## src/rtl/frs_message_arbiter.sv

```systemverilog
// Round-robin arbiter that feeds FRS messages from NUM_REQ sources into the FRS
// message queue register and tracks queue occupancy so the depth field never wraps.
module frs_message_arbiter #(
  parameter int NUM_REQ           = 4,
  parameter int FUNCTION_ID_WIDTH = 16,
  parameter int REASON_WIDTH      = 4,
  parameter int MAX_QUEUE_SIZE    = 4096
) (
  input  logic                                 clk,
  input  logic                                 rst,
  input  logic                                 arb_enable,
  input  logic [NUM_REQ-1:0]                   req_valid,
  input  logic [NUM_REQ*FUNCTION_ID_WIDTH-1:0] req_function_id,
  input  logic [NUM_REQ*REASON_WIDTH-1:0]      req_reason,
  output logic [NUM_REQ-1:0]                   req_ready,
  input  logic                                 message_removed,
  output logic                                 message_received,
  output logic [FUNCTION_ID_WIDTH-1:0]         new_message_function_id,
  output logic [REASON_WIDTH-1:0]              new_message_reason,
  output logic [$clog2(MAX_QUEUE_SIZE):0]      occupancy,
  output logic                                 full,
  output logic                                 underflow_err
);
  localparam int PTR_W = $clog2(NUM_REQ);
  localparam int OCC_W = $clog2(MAX_QUEUE_SIZE) + 1;
  localparam logic [OCC_W-1:0] OCC_MAX = OCC_W'(MAX_QUEUE_SIZE - 1);

  typedef enum logic {IDLE, RUN} state_t;

  state_t                                   state_q, state_d;
  logic [PTR_W-1:0]                         rr_ptr_q, rr_ptr_d;
  logic [OCC_W-1:0]                         occ_q, occ_d;
  logic                                     uf_q, uf_d;
  logic                                     msg_vld_q;
  logic [FUNCTION_ID_WIDTH-1:0]             fid_q, fid_d;
  logic [REASON_WIDTH-1:0]                  rsn_q, rsn_d;

  logic [NUM_REQ-1:0][FUNCTION_ID_WIDTH-1:0] fid_arr;
  logic [NUM_REQ-1:0][REASON_WIDTH-1:0]      rsn_arr;
  logic                                      grant_en;
  logic                                      gnt_any;
  logic [PTR_W-1:0]                          gnt_idx;
  logic [NUM_REQ-1:0]                        gnt;
  logic [PTR_W:0]                            sidx;
  logic [PTR_W-1:0]                          cand;

  assign fid_arr  = req_function_id;
  assign rsn_arr  = req_reason;
  assign full     = (occ_q == OCC_MAX);
  assign grant_en = (state_q == RUN) && !full;

  // First valid source at or after rr_ptr, wrapping modulo NUM_REQ.
  always_comb begin
    gnt     = '0;
    gnt_any = 1'b0;
    gnt_idx = '0;
    sidx    = '0;
    cand    = '0;
    for (int k = 0; k < NUM_REQ; k++) begin
      sidx = {1'b0, rr_ptr_q} + (PTR_W+1)'(k);
      if (sidx >= (PTR_W+1)'(NUM_REQ)) sidx = sidx - (PTR_W+1)'(NUM_REQ);
      cand = sidx[PTR_W-1:0];
      if (!gnt_any && grant_en && req_valid[cand]) begin
        gnt_any = 1'b1;
        gnt_idx = cand;
      end
    end
    if (gnt_any) gnt[gnt_idx] = 1'b1;
  end

  assign req_ready = gnt;

  always_comb begin
    state_d  = state_q;
    rr_ptr_d = rr_ptr_q;
    fid_d    = fid_q;
    rsn_d    = rsn_q;
    occ_d    = occ_q;
    uf_d     = uf_q;
    case (state_q)
      IDLE:    if (arb_enable)  state_d = RUN;
      RUN:     if (!arb_enable) state_d = IDLE;
      default: state_d = IDLE;
    endcase
    if (gnt_any) begin
      fid_d    = fid_arr[gnt_idx];
      rsn_d    = rsn_arr[gnt_idx];
      rr_ptr_d = (gnt_idx == PTR_W'(NUM_REQ - 1)) ? '0 : gnt_idx + 1'b1;
    end
    // Simultaneous issue and removal cancel out; a removal at zero is an error.
    if (gnt_any && !message_removed)                       occ_d = occ_q + 1'b1;
    else if (!gnt_any && message_removed && occ_q != '0)   occ_d = occ_q - 1'b1;
    if (message_removed && occ_q == '0) uf_d = 1'b1;
  end

  always_ff @(posedge clk) begin
    if (rst) begin
      state_q   <= IDLE;
      rr_ptr_q  <= '0;
      occ_q     <= '0;
      uf_q      <= 1'b0;
      msg_vld_q <= 1'b0;
      fid_q     <= '0;
      rsn_q     <= '0;
    end else begin
      state_q   <= state_d;
      rr_ptr_q  <= rr_ptr_d;
      occ_q     <= occ_d;
      uf_q      <= uf_d;
      msg_vld_q <= gnt_any;
      fid_q     <= fid_d;
      rsn_q     <= rsn_d;
    end
  end

  assign message_received        = msg_vld_q;
  assign new_message_function_id = fid_q;
  assign new_message_reason      = rsn_q;
  assign occupancy               = occ_q;
  assign underflow_err           = uf_q;

endmodule
```

## config.mk

```make
export PLATFORM = asap7
export DESIGN_NAME = frs_message_arbiter
export DESIGN_NICKNAME = d
export VERILOG_FILES = /design/src/rtl/frs_message_arbiter.sv
export SDC_FILE = /design/constraint.sdc
export NUM_CORES = 1
export LEC_CHECK = 0
export BUFFER_PORTS_ARGS = -buffer_cell BUFx2_ASAP7_75t_R
export CORE_MARGIN = 1.5
export CORE_UTILIZATION = 55
export CORNER = TC
export CTS_CLUSTER_SIZE = 28
export DETAILED_ROUTE_END_ITERATION = 12
export PLACE_DENSITY = 0.92
export SLEW_MARGIN = 20
export SYNTH_ARGS = -nofsm -noshare
export SYNTH_HDL_FRONTEND = slang
export SYNTH_SLANG_ARGS = --single-unit
```

## constraint.sdc

```tcl
# times in ps, capacitances in fF
create_clock -name clk -period 1090 [get_ports clk]
set_input_delay 109 -clock clk [delete_from_list [all_inputs] [get_ports clk]]
set_output_delay 109 -clock clk [all_outputs]
set_load 10 [all_outputs]
```

; ---- After elaboration in Yosys (flattened, before gate mapping)
; Index checks and enable logic that the tools add are counted.
[totals]
inputBits = 88
reg_bits = 38
wordCells = 82
output_inout_bits = 40
[classes]
eq_ne = 2
n_addsub = 10
reduce_logical = 22
mux = 31
order_cmp = 10
[op_table]
columns = op, count
row1 = binary-select mux 16 bit (select 2 bit), 1
row2 = two-way mux 13 bit, 2
row3 = two-way mux 2 bit, 9
row4 = two-way mux 16 bit, 1
row5 = "< comparator 2 x 3 -> 1 bit, second input constant", 5
row6 = "adder 13 x 1 -> 13 bit, second input constant", 1
row7 = "equality test 13 x 12 -> 1 bit, second input constant", 1
row8 = logical AND 1 bit, 13
row9 = zero test 13 bit, 1
row10 = nonzero test 13 bit, 1
row11 = "subtractor 13 x 1 -> 13 bit, second input constant", 1
row12 = two-way mux 1 bit, 10
row13 = ">= comparator 3 bit, second input constant", 3
row14 = binary-select mux 1 bit (select 2 bit), 4
row15 = binary-select mux 4 bit (select 2 bit), 1
row16 = two-way mux 4 bit, 2
row17 = "subtractor 2 x 1 -> 2 bit, second input constant", 4
row18 = "adder 2 x 2 -> 3 bit, second input constant", 2
row19 = zero test 1 bit, 6
row20 = "adder 2 x 1 -> 3 bit, second input constant", 1
row21 = ">= comparator 2 x 3 -> 1 bit, second input constant", 1
row22 = "adder 2 x 1 -> 2 bit, second input constant", 1
row23 = demux 1 bit (select 2 bit), 1
row24 = "equality test 2 bit, second input constant", 1
row25 = other kinds (2), 2

; ---- Depth between registers and ports, before layout
; Gate-level depths: netlist (run 1).
[depth]
word_depth = 23
ltp_mapped = 15
mapped_depth_nobuf = 13

; ---- Least setup slack after synthesis (run 1)
; OpenSTA, ideal clock, no wires.
[synth_timing]
kind = register to register
from = register occ_q[12], in the netlist occupancy[12]
to = register occ_q[8], in the netlist occupancy[8]
t_arrival_ps = 500.6
path_buffers = 0
setup_time_ps = 20.3
period_less_slack_ps = 520.9
path_slack_ps = 569.1
t_required_ps = 1069.7
stages_incl_launch_ff = 14
path_cell_list = DFFHQNx1 -> INVx1 -> OR5x1 -> AND2x2 -> OA31x2 -> AND2x2 -> INVx2 -> FAx1 -> NAND2x1 -> AO21x1 -> AO31x2 -> AO211x2 -> AO21x1 -> AND3x1
[synth_via]
elab_chain_cells = 21
elab_cells_between_ends = 24
classes_between = 1 x eq/ne / 5 x mux / 18 x reduce/logical
[synth_lines]
columns = element, line
row1 = from (decl), 32  ; logic [OCC_W-1:0] occ_q, occ_d;
row2 = from (signal assigned), 100  ; occ_q <= '0;
row3 = from (signal assigned), 108  ; occ_q <= occ_d;
row4 = equality test 13 x 12 -> 1 bit, 49  ; assign full = (occ_q == OCC_MAX);
row5 = zero test 1 bit, 50  ; assign grant_en = (state_q == RUN) && !full;
row6 = logical AND 1 bit, 50
row7 = logical AND 1 bit, 63  ; if (!gnt_any && grant_en && req_valid[cand]) begin
row8 = two-way mux 1 bit, 63
row9 = zero test 1 bit, 63
row10 = logical AND 1 bit (2 in series), 63
row11 = two-way mux 1 bit, 63
row12 = zero test 1 bit, 63
row13 = logical AND 1 bit (2 in series), 63
row14 = two-way mux 1 bit, 63
row15 = zero test 1 bit, 63
row16 = logical AND 1 bit (2 in series), 63
row17 = two-way mux 1 bit, 63
row18 = zero test 1 bit, 92  ; else if (!gnt_any && message_removed && occ_q != '0) occ_d = occ_q - 1'b1;
row19 = logical AND 1 bit (2 in series), 92
row20 = nonzero test 2 bit (no line), n/a
; Parallel ways exist; a longest one is shown, timed or not.
; A chain may end at the register's enable or synchronous reset.

; ---- Final worst setup path (run 1)
[layout_timing]
from = register occ_q[8], in the netlist occupancy[8]
to = output port req_ready[1]
[layout_via]
elab_chain_cells = 22
elab_cells_between_ends = 27
classes_between = 2 x order compare / 1 x eq/ne / 11 x mux / 13 x reduce/logical
[layout_lines]
columns = element, line
row1 = equality test 13 x 12 -> 1 bit (*), 49
row2 = zero test 1 bit (*), 50
row3 = logical AND 1 bit (*), 50
row4 = logical AND 1 bit, 63
row5 = two-way mux 1 bit, 63
row6 = zero test 1 bit, 63
row7 = logical AND 1 bit (2 in series), 63
row8 = two-way mux 1 bit, 63
row9 = (+4 left out), n/a
row10 = zero test 1 bit, 63
row11 = logical AND 1 bit (2 in series), 63
row12 = two-way mux 2 bit, 63
row13 = < comparator 2 x 3 -> 1 bit (implied by the code) or >= comparator 2 x 1 -> 1 bit (tied branches), 68  ; if (gnt_any) gnt[gnt_idx] = 1'b1;
row14 = logical AND 1 bit (implied by the code), 68
row15 = two-way mux 1 bit (implied by the code), 68
row16 = demux 1 bit (select 2 bit), 68
row17 = two-way mux 4 bit (*), 68
row18 = to (decl), 15  ; output logic [NUM_REQ-1:0] req_ready,
; Every way passes the cells marked *; elsewhere a longest branch is shown, timed or not.

==> results of run 1 <==
[cell usage after synthesis]
cell	count
OR4x1_ASAP7_75t_R	11
AO21x2_ASAP7_75t_R	1
BUFx2_ASAP7_75t_R	20
OA211x2_ASAP7_75t_R	41
DFFHQNx1_ASAP7_75t_R	38
AO21x1_ASAP7_75t_R	11
OR3x1_ASAP7_75t_R	30
AOI21x1_ASAP7_75t_R	5
NOR3x1_ASAP7_75t_R	1
NOR2x1_ASAP7_75t_R	10
XNOR2x2_ASAP7_75t_R	7
NAND3x1_ASAP7_75t_R	2
AND4x1_ASAP7_75t_R	10
AO211x2_ASAP7_75t_R	2
OAI21x1_ASAP7_75t_R	5
BUFx4f_ASAP7_75t_R	1
OR2x2_ASAP7_75t_R	6
AND3x1_ASAP7_75t_R	14
OA22x2_ASAP7_75t_R	1
NOR2x2_ASAP7_75t_R	2
AND2x2_ASAP7_75t_R	15
OR5x1_ASAP7_75t_R	4
NAND2x1_ASAP7_75t_R	29
FAx1_ASAP7_75t_R	1
AND5x1_ASAP7_75t_R	2
AO222x2_ASAP7_75t_R	3
OA31x2_ASAP7_75t_R	1
AO33x2_ASAP7_75t_R	1
AO221x1_ASAP7_75t_R	17
INVx2_ASAP7_75t_R	1
OA33x2_ASAP7_75t_R	2
INVx1_ASAP7_75t_R	50
BUFx3_ASAP7_75t_R	7
BUFx6f_ASAP7_75t_R	1
NAND2x2_ASAP7_75t_R	1
OA21x2_ASAP7_75t_R	13
AO32x1_ASAP7_75t_R	1
AO31x2_ASAP7_75t_R	5
[report_power, final]
part           total [mW]  switching, mW  internal [mW]
combinational       0.134         0.0748         0.0592
clock              0.0215         0.0144        0.00710
sequential         0.0692         0.0147         0.0545
[layer usage]
layer / vias to the layer above / track usage, %
M3: 318 / 17.6
M6: 0 / 0
M2: 2068 / 20.5
M4: 72 / 3.54
M5: 0 / 4.86
M1: 1563 / -
M7: - / 0
[logic make-up after synthesis]
logic type	share of synthesized area, %
AND/OR/NAND/NOR	29.4
AO/OA/AOI/OAI	31.8
buffers and inverters	10.5
flip-flops	25.3
XOR/XNOR	2.57
adder cells (fa/ha/maj)	0.467
[flip-flops by register name (all words and copies together), names as in the netlist]
name,count
new_message_reason,4
rr_ptr_q,2
new_message_function_id,16
occupancy,13
underflow_err,1
message_received,1
state_q,1
[per-stage QoR]
stage	instance area [µm²]	worst slack [ps]	power, mW	utilization (%)	hold WS [ps]
CTS	53.2	454	0.225	69.5	63.7
global route	53.2	424	0.233	69.5	62.7
global placement	52.5	511	0.203	68.7	66.8
floorplan	43.7	569	0.186	-	64.8
detailed placement	52.5	503	0.205	68.7	67.9
finish	53.2	446	0.225	69.5	65.8
[final cells by class]
| cell class | instances | area [µm²] | share of cell area [%] |
|---|---|---|---|
| Timing Repair Buffer | 127 | 9.26 | 17.4 |
| Multi-Input combinational cell | 254 | 28.1 | 52.8 |
| Tap cell | 64 | 1.87 | 3.51 |
| Sequential cell | 38 | 11.1 | 20.8 |
| Clock inverter | 2 | 0.146 | 0.274 |
| Inverter | 51 | 2.25 | 4.22 |
| Clock buffer | 6 | 0.481 | 0.905 |
[how the worst max path moves through the flow]
| stage | endpoint | slack [ps] | depth (start not counted) |
|---|---|---|---|
| CTS | req_ready[1] | 454 | 6 |
| global placement | req_ready[1] | 511 | 8 |
| floorplan | occupancy[8] | 569 | 13 |
| detailed placement | req_ready[1] | 503 | 8 |
| finish | req_ready[1] | 446 | 6 |
| global route | req_ready[1] | 424 | 6 |
==> metrics.log, run 1 <==
[metrics] Finished Layout Cells: 542
[metrics] Worst EP required: 981 ps
[metrics] maximum fanout along the worst path: 26
[metrics] detailed-placement wirelength estimate: 882 µm
[metrics] Post-Syn Area: approximately 44 µm²
[metrics] number of global-route vias before repair: around 3600
[metrics] type of the worst min-delay path: in -> reg
[metrics] amount of wire on M4 after detailed routing: around 160 µm
[metrics] count of buffers added by post-CTS timing repair for setup: 0
[metrics] maxcap violations: 0
[metrics] number of design-rule violations left by the first detailed-router iteration: around 160
[metrics] row cnt: 32
[metrics] number of standard cells after synthesis: 372
[metrics] deepest clock path buffer count: 2
[metrics] clock tree from TritonCTS: built
[metrics] critical path cell sequence: OR5x1 -> OR5x1 -> NAND2x2 -> NOR2x1 -> NOR2x2 -> BUFx2
[metrics] flops & latches, synth: 38
[metrics] drt pass-1 iters: 4
[metrics] layout cell share with drive strength beyond 1: between 40% and 50%
[metrics] routed wire length per instance: approximately 2.1 µm
[metrics] highest attainable clock frequency: 1550 MHz
[metrics] most common cell after layout, fill and taps aside: BUFx2_ASAP7_75t_R
[metrics] Mapped Nets: about 460
[metrics] sequential fraction of the synthesis area: between 20 and 30%
[metrics] delay-heaviest family, CP: simple AND/OR/NAND/NOR gates
[metrics] All-Layer GR Usage: a little under a tenth
[metrics] post-cts resize count: 0
[metrics] Distinct cells, synth: 38
[metrics] slack of the worst reg-to-reg path: about 520 ps
[metrics] Cells after DPL: about 530
[metrics] total routed wire length on the M2 layer: about 380 µm
[metrics] Sum Neg Setup Slack: 0 ps
[metrics] Clock Tree Root: BUFx2_ASAP7_75t_R
[metrics] horizontal die dimension: ~12 µm
[metrics] Final Slew Violations: 0
[metrics] DR vias/cell: about 7.4
[metrics] die height: roughly 12 µm
[metrics] endpoint arrival time on the critical path: between 500 and 600 ps
[metrics] total number of clock tree sinks: 38
[metrics] I/O pin total: between 100 and 150
[metrics] total number of vias: 4021
[metrics] M3 wirelength from detailed routing: about 500 µm
[metrics] hold violation count in the final report: 0
[metrics] Layout Area Growth over Synthesis: 21.5%
[metrics] post-cts hold buffer count: 0
[metrics] maximum number of pins on one net before global-route repair: 55
[metrics] wire length of the first global-routing pass: ~1.7 mm
[metrics] RD Place Congestion: 0.585
[metrics] total global routing overflow: 0
[metrics] worst-case reg-to-reg path depth: 8
[metrics] Antenna diodes: 0
[metrics] initial core utilization: a little under three fifths
[metrics] fraction of post-synthesis cell area in the top cell type by area: 25.3%
[metrics] Syn Area/Cell: ~0.12 µm²
[metrics] Die Area: between 100 and 150 µm²
[metrics] Critical path buffers and inverters: 1
[metrics] count of nets left with antenna violations after detail routing: 0
[metrics] crit end category: primary output
[metrics] result of the run: complete, no violations
[metrics] hold path startpoint: rst
[metrics] Worst IR Drop VDD: 1.36 mV
[metrics] time the final worst path needs with I/O delays and setup: between 600 and 700 ps
[metrics] synth warn: 1
[metrics] WS Path Type: reg -> out
[metrics] number of cells on the worst hold path: 2
[metrics] register clock-pin slew on the reported worst setup and hold paths: 34 ps
[metrics] Fill cells: 452
[metrics] depth of the CTS H-tree: 2
[metrics] Core ar.: 76.5 µm²
[metrics] RSZ-0062 raised after global routing: no
[metrics] total of buffers placed on input and output ports: 127
[metrics] crit-path most repeated cell: OR5x1_ASAP7_75t_R
[metrics] Post-layout nets: around 570
[metrics] top library cells by usage in the layout, fill and taps aside: BUFx2_ASAP7_75t_R, INVx1_ASAP7_75t_R, OA211x2_ASAP7_75t_R
[metrics] maximum clock skew at final layout: 6.44 ps
[metrics] final setup violation count: 0
[metrics] clock latency on the worst-skew pair: about 55 ps
[metrics] capture endpoint of the worst hold path: occupancy[6]
[metrics] DRC violation count after routing: 0
[metrics] library cell with the largest summed area after synthesis: DFFHQNx1_ASAP7_75t_R
[metrics] most area-consuming cells after synthesis: DFFHQNx1_ASAP7_75t_R, OA211x2_ASAP7_75t_R, OR3x1_ASAP7_75t_R, NAND2x1_ASAP7_75t_R, AO221x1_ASAP7_75t_R
[metrics] Worst Max-Slew Pin Slew: 229 ps
[metrics] launch point of the worst reg-to-reg path: occupancy[8]
[metrics] delay of the slowest cell on the worst path: 93 ps
[metrics] launching instance or port of the critical path: occupancy[8]
[metrics] crit start category: flip-flop
[metrics] uppermost metal layer occupied by signal nets: M5
[metrics] Leakage: between 40 and 50 nW
[metrics] share of the clock period used by the worst path: between 50% and 60%
[metrics] tightest slew margin relative to the limit: between 20% and 30%
[metrics] power per standard cell area: around 4200 mW/mm²
[metrics] number of buffers created by CTS: 5
[metrics] Slowest-stage cell, CP: NOR2x1_ASAP7_75t_R
[metrics] WL final: 1.12 mm
[metrics] Worst R2R End: occupancy[0]
Power figures use the tool's default switching activity.
==> run 2, diff against run 1 <==
ABC_AREA = 1   (was unset)
CORE_UTILIZATION = 53   (was 55)
PLACE_DENSITY = 0.88   (was 0.92)
clock period = 610 ps   (was 1090 ps; I/O delays follow)
==> run 2 against run 1 <==
Net effect: sequential power grew 130%; clock skew shrank 1.3 ps; area after synthesis grew 16%; register-to-register slack got worse by 430 ps; critical endpoint is now req_ready[0].
==> metrics.log, run 2 <==
[metrics] result of the run: complete, no violations
[metrics] number of flip-flops in the largest register: 16 (unchanged)
[metrics] RSZ-0062 raised after global routing: no
[metrics] flops & latches, synth: 38 (unchanged)
[metrics] Mapped Nets: 557 (+21%)
[metrics] Non-Filler Cell Area, Final: 61.5 µm² (+16%)
[metrics] clock tree from TritonCTS: built
[metrics] drt pass-1 iters: 3 (-1)
[metrics] crit start category: flip-flop
[metrics] pre-CTS setup slack: 75.1 ps (-428 ps)
[metrics] most area-consuming cells after synthesis: DFFHQNx1_ASAP7_75t_R, NAND2x1_ASAP7_75t_R, AOI21x1_ASAP7_75t_R, AO21x1_ASAP7_75t_R, AND2x2_ASAP7_75t_R
[metrics] worst hold margin: 22.3 ps (-43.5 ps)
[metrics] total number of clock tree sinks: 38 (unchanged)
[metrics] endpoint arrival time on the critical path: 517 ps (-19 ps)
[metrics] All-Layer GR Usage: 8.81% (-0.65 points)
[metrics] Finished Layout Cells: 656 (+21%)
[metrics] layout cell share with drive strength beyond 1: 41.3% (-8.3 points)
[metrics] fraction of the core area covered by cells at the end of the flow: 66.6% (-2.9 points)
[metrics] Syn Area/Cell: 0.109 µm² (-7.5%)
[metrics] WL final: 1.18 mm (+5.5%)
[metrics] Core ar.: 92.4 µm² (+21%)
[metrics] RD Place Congestion: 0.558 (-4.6%)
[metrics] deepest clock path buffer count: 2 (unchanged)
[metrics] crit end category: primary output
[metrics] area used by sequential logic in the layout: 11.1 µm² (+0.13%)
[metrics] post-cts hold buffer count: 0 (unchanged)
[metrics] library cell with the largest summed area after synthesis: DFFHQNx1_ASAP7_75t_R
[metrics] time the final worst path needs with I/O delays and setup: 578 ps
[metrics] maxcap violations: 0 (unchanged)
[metrics] number of design-rule violations left by the first detailed-router iteration: 99 (-37%)
[metrics] power per standard cell area: 12600 mW/mm² (+200%)
[metrics] DRC violation count after routing: 0 (unchanged)
[metrics] most common cell after layout, fill and taps aside: BUFx2_ASAP7_75t_R
[metrics] total global routing overflow: 0 (unchanged)
[metrics] count of nets left with antenna violations after detail routing: 0 (unchanged)
[metrics] final setup violation count: 0 (unchanged)
[metrics] Leakage: 51.0 nW (+17%)
[metrics] maximum clock skew at final layout: 5.17 ps (-1.28 ps)
[metrics] type of the worst min-delay path: in -> reg
[metrics] die height: 12.8 µm (+7.4%)
[metrics] Worst EP required: 549 ps (-432 ps)
[metrics] Cells after DPL: 649 (+22%)
[metrics] sequential fraction of the synthesis area: 21.8% (-3.6 points)
[metrics] area taken by multi-input logic gates: 34.1 µm² (+21%)
[metrics] dominant register cell in the synthesized netlist: DFFHQNx1_ASAP7_75t_R
[metrics] highest attainable clock frequency: about 1700 MHz
[metrics] Clock Tree Root: BUFx2_ASAP7_75t_R
[metrics] hold violation count in the final report: 0 (unchanged)
[metrics] tightest slew margin relative to the limit: 51.1% (+23 points)
[metrics] amount of wire on M4 after detailed routing: 130 µm (-16%)
[metrics] clock latency on the worst-skew pair: 54 ps (about the same)
[metrics] most used standard cell by instance count after synthesis: INVx1_ASAP7_75t_R
[metrics] Final Slew Violations: 0 (unchanged)
[metrics] total routed wire length on the M2 layer: 394 µm (+4.8%)
[metrics] register clock-pin slew on the reported worst setup and hold paths: 35 ps (about the same)
[metrics] routed wire length per instance: 1.80 µm (-13%)
[metrics] Sum Neg Setup Slack: 0 ps (unchanged)
[metrics] delay-heaviest family, CP: simple AND/OR/NAND/NOR gates
[metrics] wire length of the first global-routing pass: 1.90 mm (+9.2%)
[metrics] top cells by count, synth: INVx1_ASAP7_75t_R, NAND2x1_ASAP7_75t_R, AO21x1_ASAP7_75t_R
[metrics] Die Area: 164 µm² (+15%)
[metrics] post-cts resize count: 0 (unchanged)
[metrics] detailed-placement wirelength estimate: 997 µm (+13%)
[metrics] Worst Max-Slew Pin Slew: 156 ps (-72.8 ps)
[metrics] Critical path buffers and inverters: 3 (+2)
[metrics] Fill cells: 514 (+14%)
[metrics] slack of the worst reg-to-reg path: 87 ps (-432 ps)
[metrics] top library cells by usage in the layout, fill and taps aside: BUFx2_ASAP7_75t_R, INVx1_ASAP7_75t_R, NAND2x1_ASAP7_75t_R
[metrics] I/O pin total: 128 (unchanged)
[metrics] Layout Area Growth over Synthesis: 20.8%
[metrics] M3 wirelength from detailed routing: 551 µm (+9.1%)
[metrics] Distinct cells, synth: 36 (-5.3%)
[metrics] total number of vias: 4061 (+0.99%)
[metrics] critical path cell sequence: NAND2x1 -> AOI21x1 -> NOR2x2 -> INVx2 -> OAI21x1 -> AND3x1 -> AO21x1 -> AO21x1 -> INVx1 -> NAND2x1 -> NOR2x1 -> BUFx2
[metrics] Slowest-stage cell, CP: DFFHQNx2_ASAP7_75t_R
[metrics] synth warn: 1 (unchanged)
[metrics] Post-Syn Area: 50.9 µm² (+16%)
[metrics] maximum number of pins on one net before global-route repair: 28 (-49%)
[metrics] Overall Power: 0.777 mW (+250%)
[metrics] count of buffers added by post-CTS timing repair for setup: 0 (unchanged)
[metrics] number of standard cells after synthesis: 468 (+26%)
[metrics] setup slack after layout: 32.4 ps (-413 ps)
[metrics] maximum fanout along the worst path: 14 (-46%)
[metrics] number of buffers created by CTS: 5 (unchanged)
[metrics] row cnt: 35 (+9.4%)
[metrics] Post-layout nets: 675 (+19%)
[metrics] Synth async-reset ratio: 0% (unchanged)
[metrics] placed instance area: 60.7 µm² (+16%)
[metrics] number of global-route vias before repair: 4122 (+14%)
[metrics] total of buffers placed on input and output ports: 127 (unchanged)
[metrics] horizontal die dimension: 12.8 µm (+7.4%)
[metrics] depth of the CTS H-tree: 2 (unchanged)
[metrics] DR vias/cell: 6.19 (-17%)
[metrics] fraction of post-synthesis cell area in the top cell type by area: 21.8% (-3.6 points)
[metrics] Antenna diodes: 0 (unchanged)
[metrics] initial core utilization: 55.1% (-2.1 points)
[metrics] share of the clock period used by the worst path: 94.7%
[metrics] WS Path Type: reg -> out
[metrics] delay of the slowest cell on the worst path: 96 ps (+3 ps)
[metrics] Worst IR Drop VDD: 4.85 mV (+260%)
-- run 2: cell types whose count changed in the layout (fill, tap and decap cells not counted), sizes merged, moves of 13 or more --
| cell | change |
|---|---|
| OAI21 | +14 |
| OR3 | -28 |
| AND2 | +22 |
| XOR2 | +16 |
| AOI21 | +33 |
| NAND2 | +39 |
| AND3 | -13 |
| NOR2 | +34 |
| INV | +26 |
| AO221 | -16 |
| AO21 | +36 |
| OA211 | -40 |
-- run 2: layout make-up --
type	instances	area share (%)
multi-input cells	328	55.5
flip-flops and latches	38	18.1
repair buffers	134	16.1
inverters	79	5.83
well taps	70	3.32
clock buffers	7	1.26
-- run 2: path summary, 6_finish.rpt --
check                                                  from                           to  cells after the start
worst max-delay path                            rr_ptr_q[0]                 req_ready[0]                     12
worst min-delay path                             arb_enable                      state_q                      2
worst max register to register                  rr_ptr_q[0]   new_message_function_id[4]                     16
worst min register to register  new_message_function_id[14]  new_message_function_id[14]                      2
-- run 2: logic make-up (layout without fill, tap and decap cells) --
logic type                 count (synthesis)  count (layout)  share of synthesized area, %
adders and majority gates                  1               1                         0.401
and+or+nand+nor                          165             165                          30.4
buffers and inverters                    102             220                          11.2
AOI/OAI and AO/OA                        141             141                          29.5
DFF                                       38              38                          21.8
xor gates and xnor gates                  21              21                          6.68
-- run 2: power breakdown --
part	leakage, nW	total (mW)	switching [mW]	internal (mW)
sequential	8.63	0.157	0.0341	0.123
clock	0.955	0.0469	0.0248	0.0221
combinational	41.4	0.573	0.349	0.224
-- run 2: per-layer routing --
layer | vias up | share of wire (%) | GRT usage [%]
M4 | 82 | 11 | 4.23
M7 | - | 0 | 0
M6 | 0 | 0 | 0
M2 | 2035 | 33 | 16.7
M5 | 0 | 8.7 | 4.50
M3 | 238 | 47 | 17.7
M1 | 1706 | - | -
==> run 3, diff against run 2 <==
CELL_PAD_IN_SITES_DETAIL_PLACEMENT = 1   (was unset)
CELL_PAD_IN_SITES_GLOBAL_PLACEMENT = 2   (was unset)
CORE_UTILIZATION = 31   (was 53)
==> run 3 against run 2 <==
Net effect: die area rose by 53%; register-to-register slack better by 37 ps; clock power rose by 13%; largest cell class unchanged; largest power group unchanged.
==> metrics.log, run 3 (same netlist as run 2, synthesis figures left out) <==
[metrics] Worst IR Drop VDD: 2.56 mV (-47%)
[metrics] total number of clock tree sinks: 38 (unchanged)
[metrics] DRC violation count after routing: 0 (unchanged)
[metrics] number of cells on the worst hold path: 2 (unchanged)
[metrics] total number of vias: 4089 (+0.69%)
[metrics] hold violation count in the final report: 0 (unchanged)
[metrics] result of the run: complete, no violations
[metrics] crit end category: primary output
[metrics] clock tree from TritonCTS: built
[metrics] All-Layer GR Usage: 6.79% (-2.0 points)
[metrics] RD Place Congestion: 0.560 (+0.43%)
[metrics] power per standard cell area: 12600 mW/mm² (-0.41%)
[metrics] Core ar.: 162 µm² (+76%)
[metrics] die height: 15.8 µm (+24%)
[metrics] Overall Power: 0.785 mW (+1.1%)
[metrics] delay-heaviest family, CP: simple AND/OR/NAND/NOR gates
[metrics] clock latency on the worst-skew pair: 58 ps (+4 ps)
[metrics] M2 track demand over resource: 13.0% (-3.7 points)
[metrics] post-cts resize count: 0 (unchanged)
[metrics] number of global-route vias before repair: 4305 (+4.4%)
[metrics] crit-path most repeated cell: NOR2x2_ASAP7_75t_R
[metrics] deepest clock path buffer count: 2 (unchanged)
[metrics] count of nets left with antenna violations after detail routing: 0 (unchanged)
[metrics] critical path cell sequence: NOR2x1 -> NOR2x2 -> NOR2x2 -> NOR2x2 -> OR3x1 -> NOR2x1 -> AO221x1 -> AOI21x1 -> NAND2x1 -> INVx1 -> BUFx2
[metrics] Critical path buffers and inverters: 2 (-1)
[metrics] maximum clock skew at final layout: 3.99 ps (-1.17 ps)
[metrics] depth of the CTS H-tree: 2 (unchanged)
[metrics] delay of the slowest cell on the worst path: 104 ps (+9 ps)
[metrics] row cnt: 47 (+34%)
[metrics] launch point of the worst reg-to-reg path: rr_ptr_q[0]
[metrics] count of buffers added by post-CTS timing repair for setup: 0 (unchanged)
[metrics] worst-case reg-to-reg path depth: 16 (unchanged)
[metrics] slack of the worst reg-to-reg path: 124 ps (+37 ps)
[metrics] maximum number of pins on one net before global-route repair: 28 (unchanged)
[metrics] RSZ-0062 raised after global routing: no
[metrics] wire length of the first global-routing pass: 2.15 mm (+13%)
[metrics] most common cell after layout, fill and taps aside: BUFx2_ASAP7_75t_R
[metrics] number of flip-flops in the largest register: 16 (unchanged)
[metrics] total global routing overflow: 0 (unchanged)
[metrics] final setup violation count: 0 (unchanged)
[metrics] capture endpoint of the worst hold path: state_q
[metrics] endpoint arrival time on the critical path: 507 ps (-10 ps)
[metrics] M3 track demand over resource in global routing: 12.6% (-5.1 points)
[metrics] drt pass-1 iters: 3 (unchanged)
[metrics] time the final worst path needs with I/O delays and setup: 568 ps (-9.54 ps)
[metrics] WL final: 1.36 mm (+15%)
[metrics] Post-layout nets: 676 (+0.15%)
[metrics] most used routing layer in global routing: M2
[metrics] tightest slew margin relative to the limit: 63.0% (+12 points)
[metrics] number of design-rule violations left by the first detailed-router iteration: 34 (-66%)
[metrics] Sum Neg Setup Slack: 0 ps (unchanged)
[metrics] post-cts hold buffer count: 0 (unchanged)
[metrics] Worst EP required: 549 ps (about the same)
[metrics] Antenna diodes: 0 (unchanged)
[metrics] maximum fanout along the worst path: 10 (-4)
[metrics] Die Area: 250 µm² (+53%)
[metrics] register clock-pin slew on the reported worst setup and hold paths: 26 ps (-9 ps)
[metrics] total of buffers placed on input and output ports: 127 (unchanged)
[metrics] top library cells by usage in the layout, fill and taps aside: BUFx2_ASAP7_75t_R, INVx1_ASAP7_75t_R, NAND2x1_ASAP7_75t_R
[metrics] share of the clock period used by the worst path: 93.1% (-1.6 points)
[metrics] routed wire length per instance: 1.99 µm (+10%)
[metrics] Final Slew Violations: 0 (unchanged)
[metrics] Slowest-stage cell, CP: DFFHQNx1_ASAP7_75t_R
[metrics] crit start category: flip-flop
[metrics] hold path startpoint: arb_enable
[metrics] type of the worst min-delay path: in -> reg
[metrics] Worst Max-Slew Pin Slew: 119 ps (-37.9 ps)
[metrics] WS Path Type: reg -> out
[metrics] Worst R2R End: occupancy[12]
[metrics] initial core utilization: 31.3% (-24 points)
[metrics] Leakage: 51.2 nW (+0.37%)
[metrics] Clock Tree Root: BUFx4_ASAP7_75t_R
[metrics] maxcap violations: 0 (unchanged)
[metrics] DR vias/cell: 6.00 (-3.1%)
[metrics] Layout Area Growth over Synthesis: 22.6%
[metrics] horizontal die dimension: 15.8 µm (+24%)
[metrics] number of buffers created by CTS: 5 (unchanged)
[metrics] detailed-placement wirelength estimate: 1.16 mm (+16%)
[metrics] highest attainable clock frequency: 1760 MHz (+1.7%)
[metrics] I/O pin total: 128 (unchanged)
[metrics] layout cell share with drive strength beyond 1: 41.3% (about the same)
[metrics] M4 track demand over resource in global routing: 4.91% (+0.68 points)
[run 3: cell types whose count changed in the layout (fill, tap and decap cells not counted), sizes merged]
cell / delta
BUF: +2
[run 3: routing by layer]
| layer | wire length (µm) | up-vias |
|---|---|---|
| M7 | 0 | - |
| M2 | 485 | 2084 |
| M3 | 593 | 213 |
| M1 | - | 1710 |
| M6 | 0 | 0 |
| M4 | 182 | 80 |
| M5 | 93 | 2 |
[run 3: worst max-delay path by stage]
stage	start	endpoint	slack, ps	cells after the start
floorplan	occupancy[2]	req_ready[0]	148	11
global placement	rr_ptr_q[0]	req_ready[1]	114	11
global route	rr_ptr_q[0]	req_ready[1]	21	11
finish	rr_ptr_q[0]	req_ready[1]	42	11
detailed placement	rr_ptr_q[0]	req_ready[1]	107	11
CTS	rr_ptr_q[0]	req_ready[1]	40	11
[run 3: power by group]
group | internal (mW) | leakage (nW) | total [mW] | switching (mW)
clock | 0.0263 | 1.11 | 0.0528 | 0.0265
combinational | 0.225 | 41.5 | 0.574 | 0.349
sequential | 0.123 | 8.58 | 0.159 | 0.0352
[run 3: final cells by class]
cell class | count | area [µm²]
Timing Repair Buffer | 135 | 9.96
Tap cell | 94 | 2.74
Clock buffer | 8 | 0.904
Multi-Input combinational cell | 328 | 34.1
Sequential cell | 38 | 11.1
Inverter | 79 | 3.59
Fill cell | 1113 | 100
[run 3: per-stage QoR]
stage                     cell area (µm²)  util (%)  std cells  worst slack, ps  hold slack, ps
after floorplan                      50.9         -        468              148            64.4
after global placement               61.5      37.8        674              114            66.0
after detailed placement             61.5      37.8        674              107            66.8
after CTS                            62.4      38.4        682             40.1            18.2
after global routing                 62.4      38.4        682             21.0            15.6
final                                62.4      38.4        682             41.9            19.8
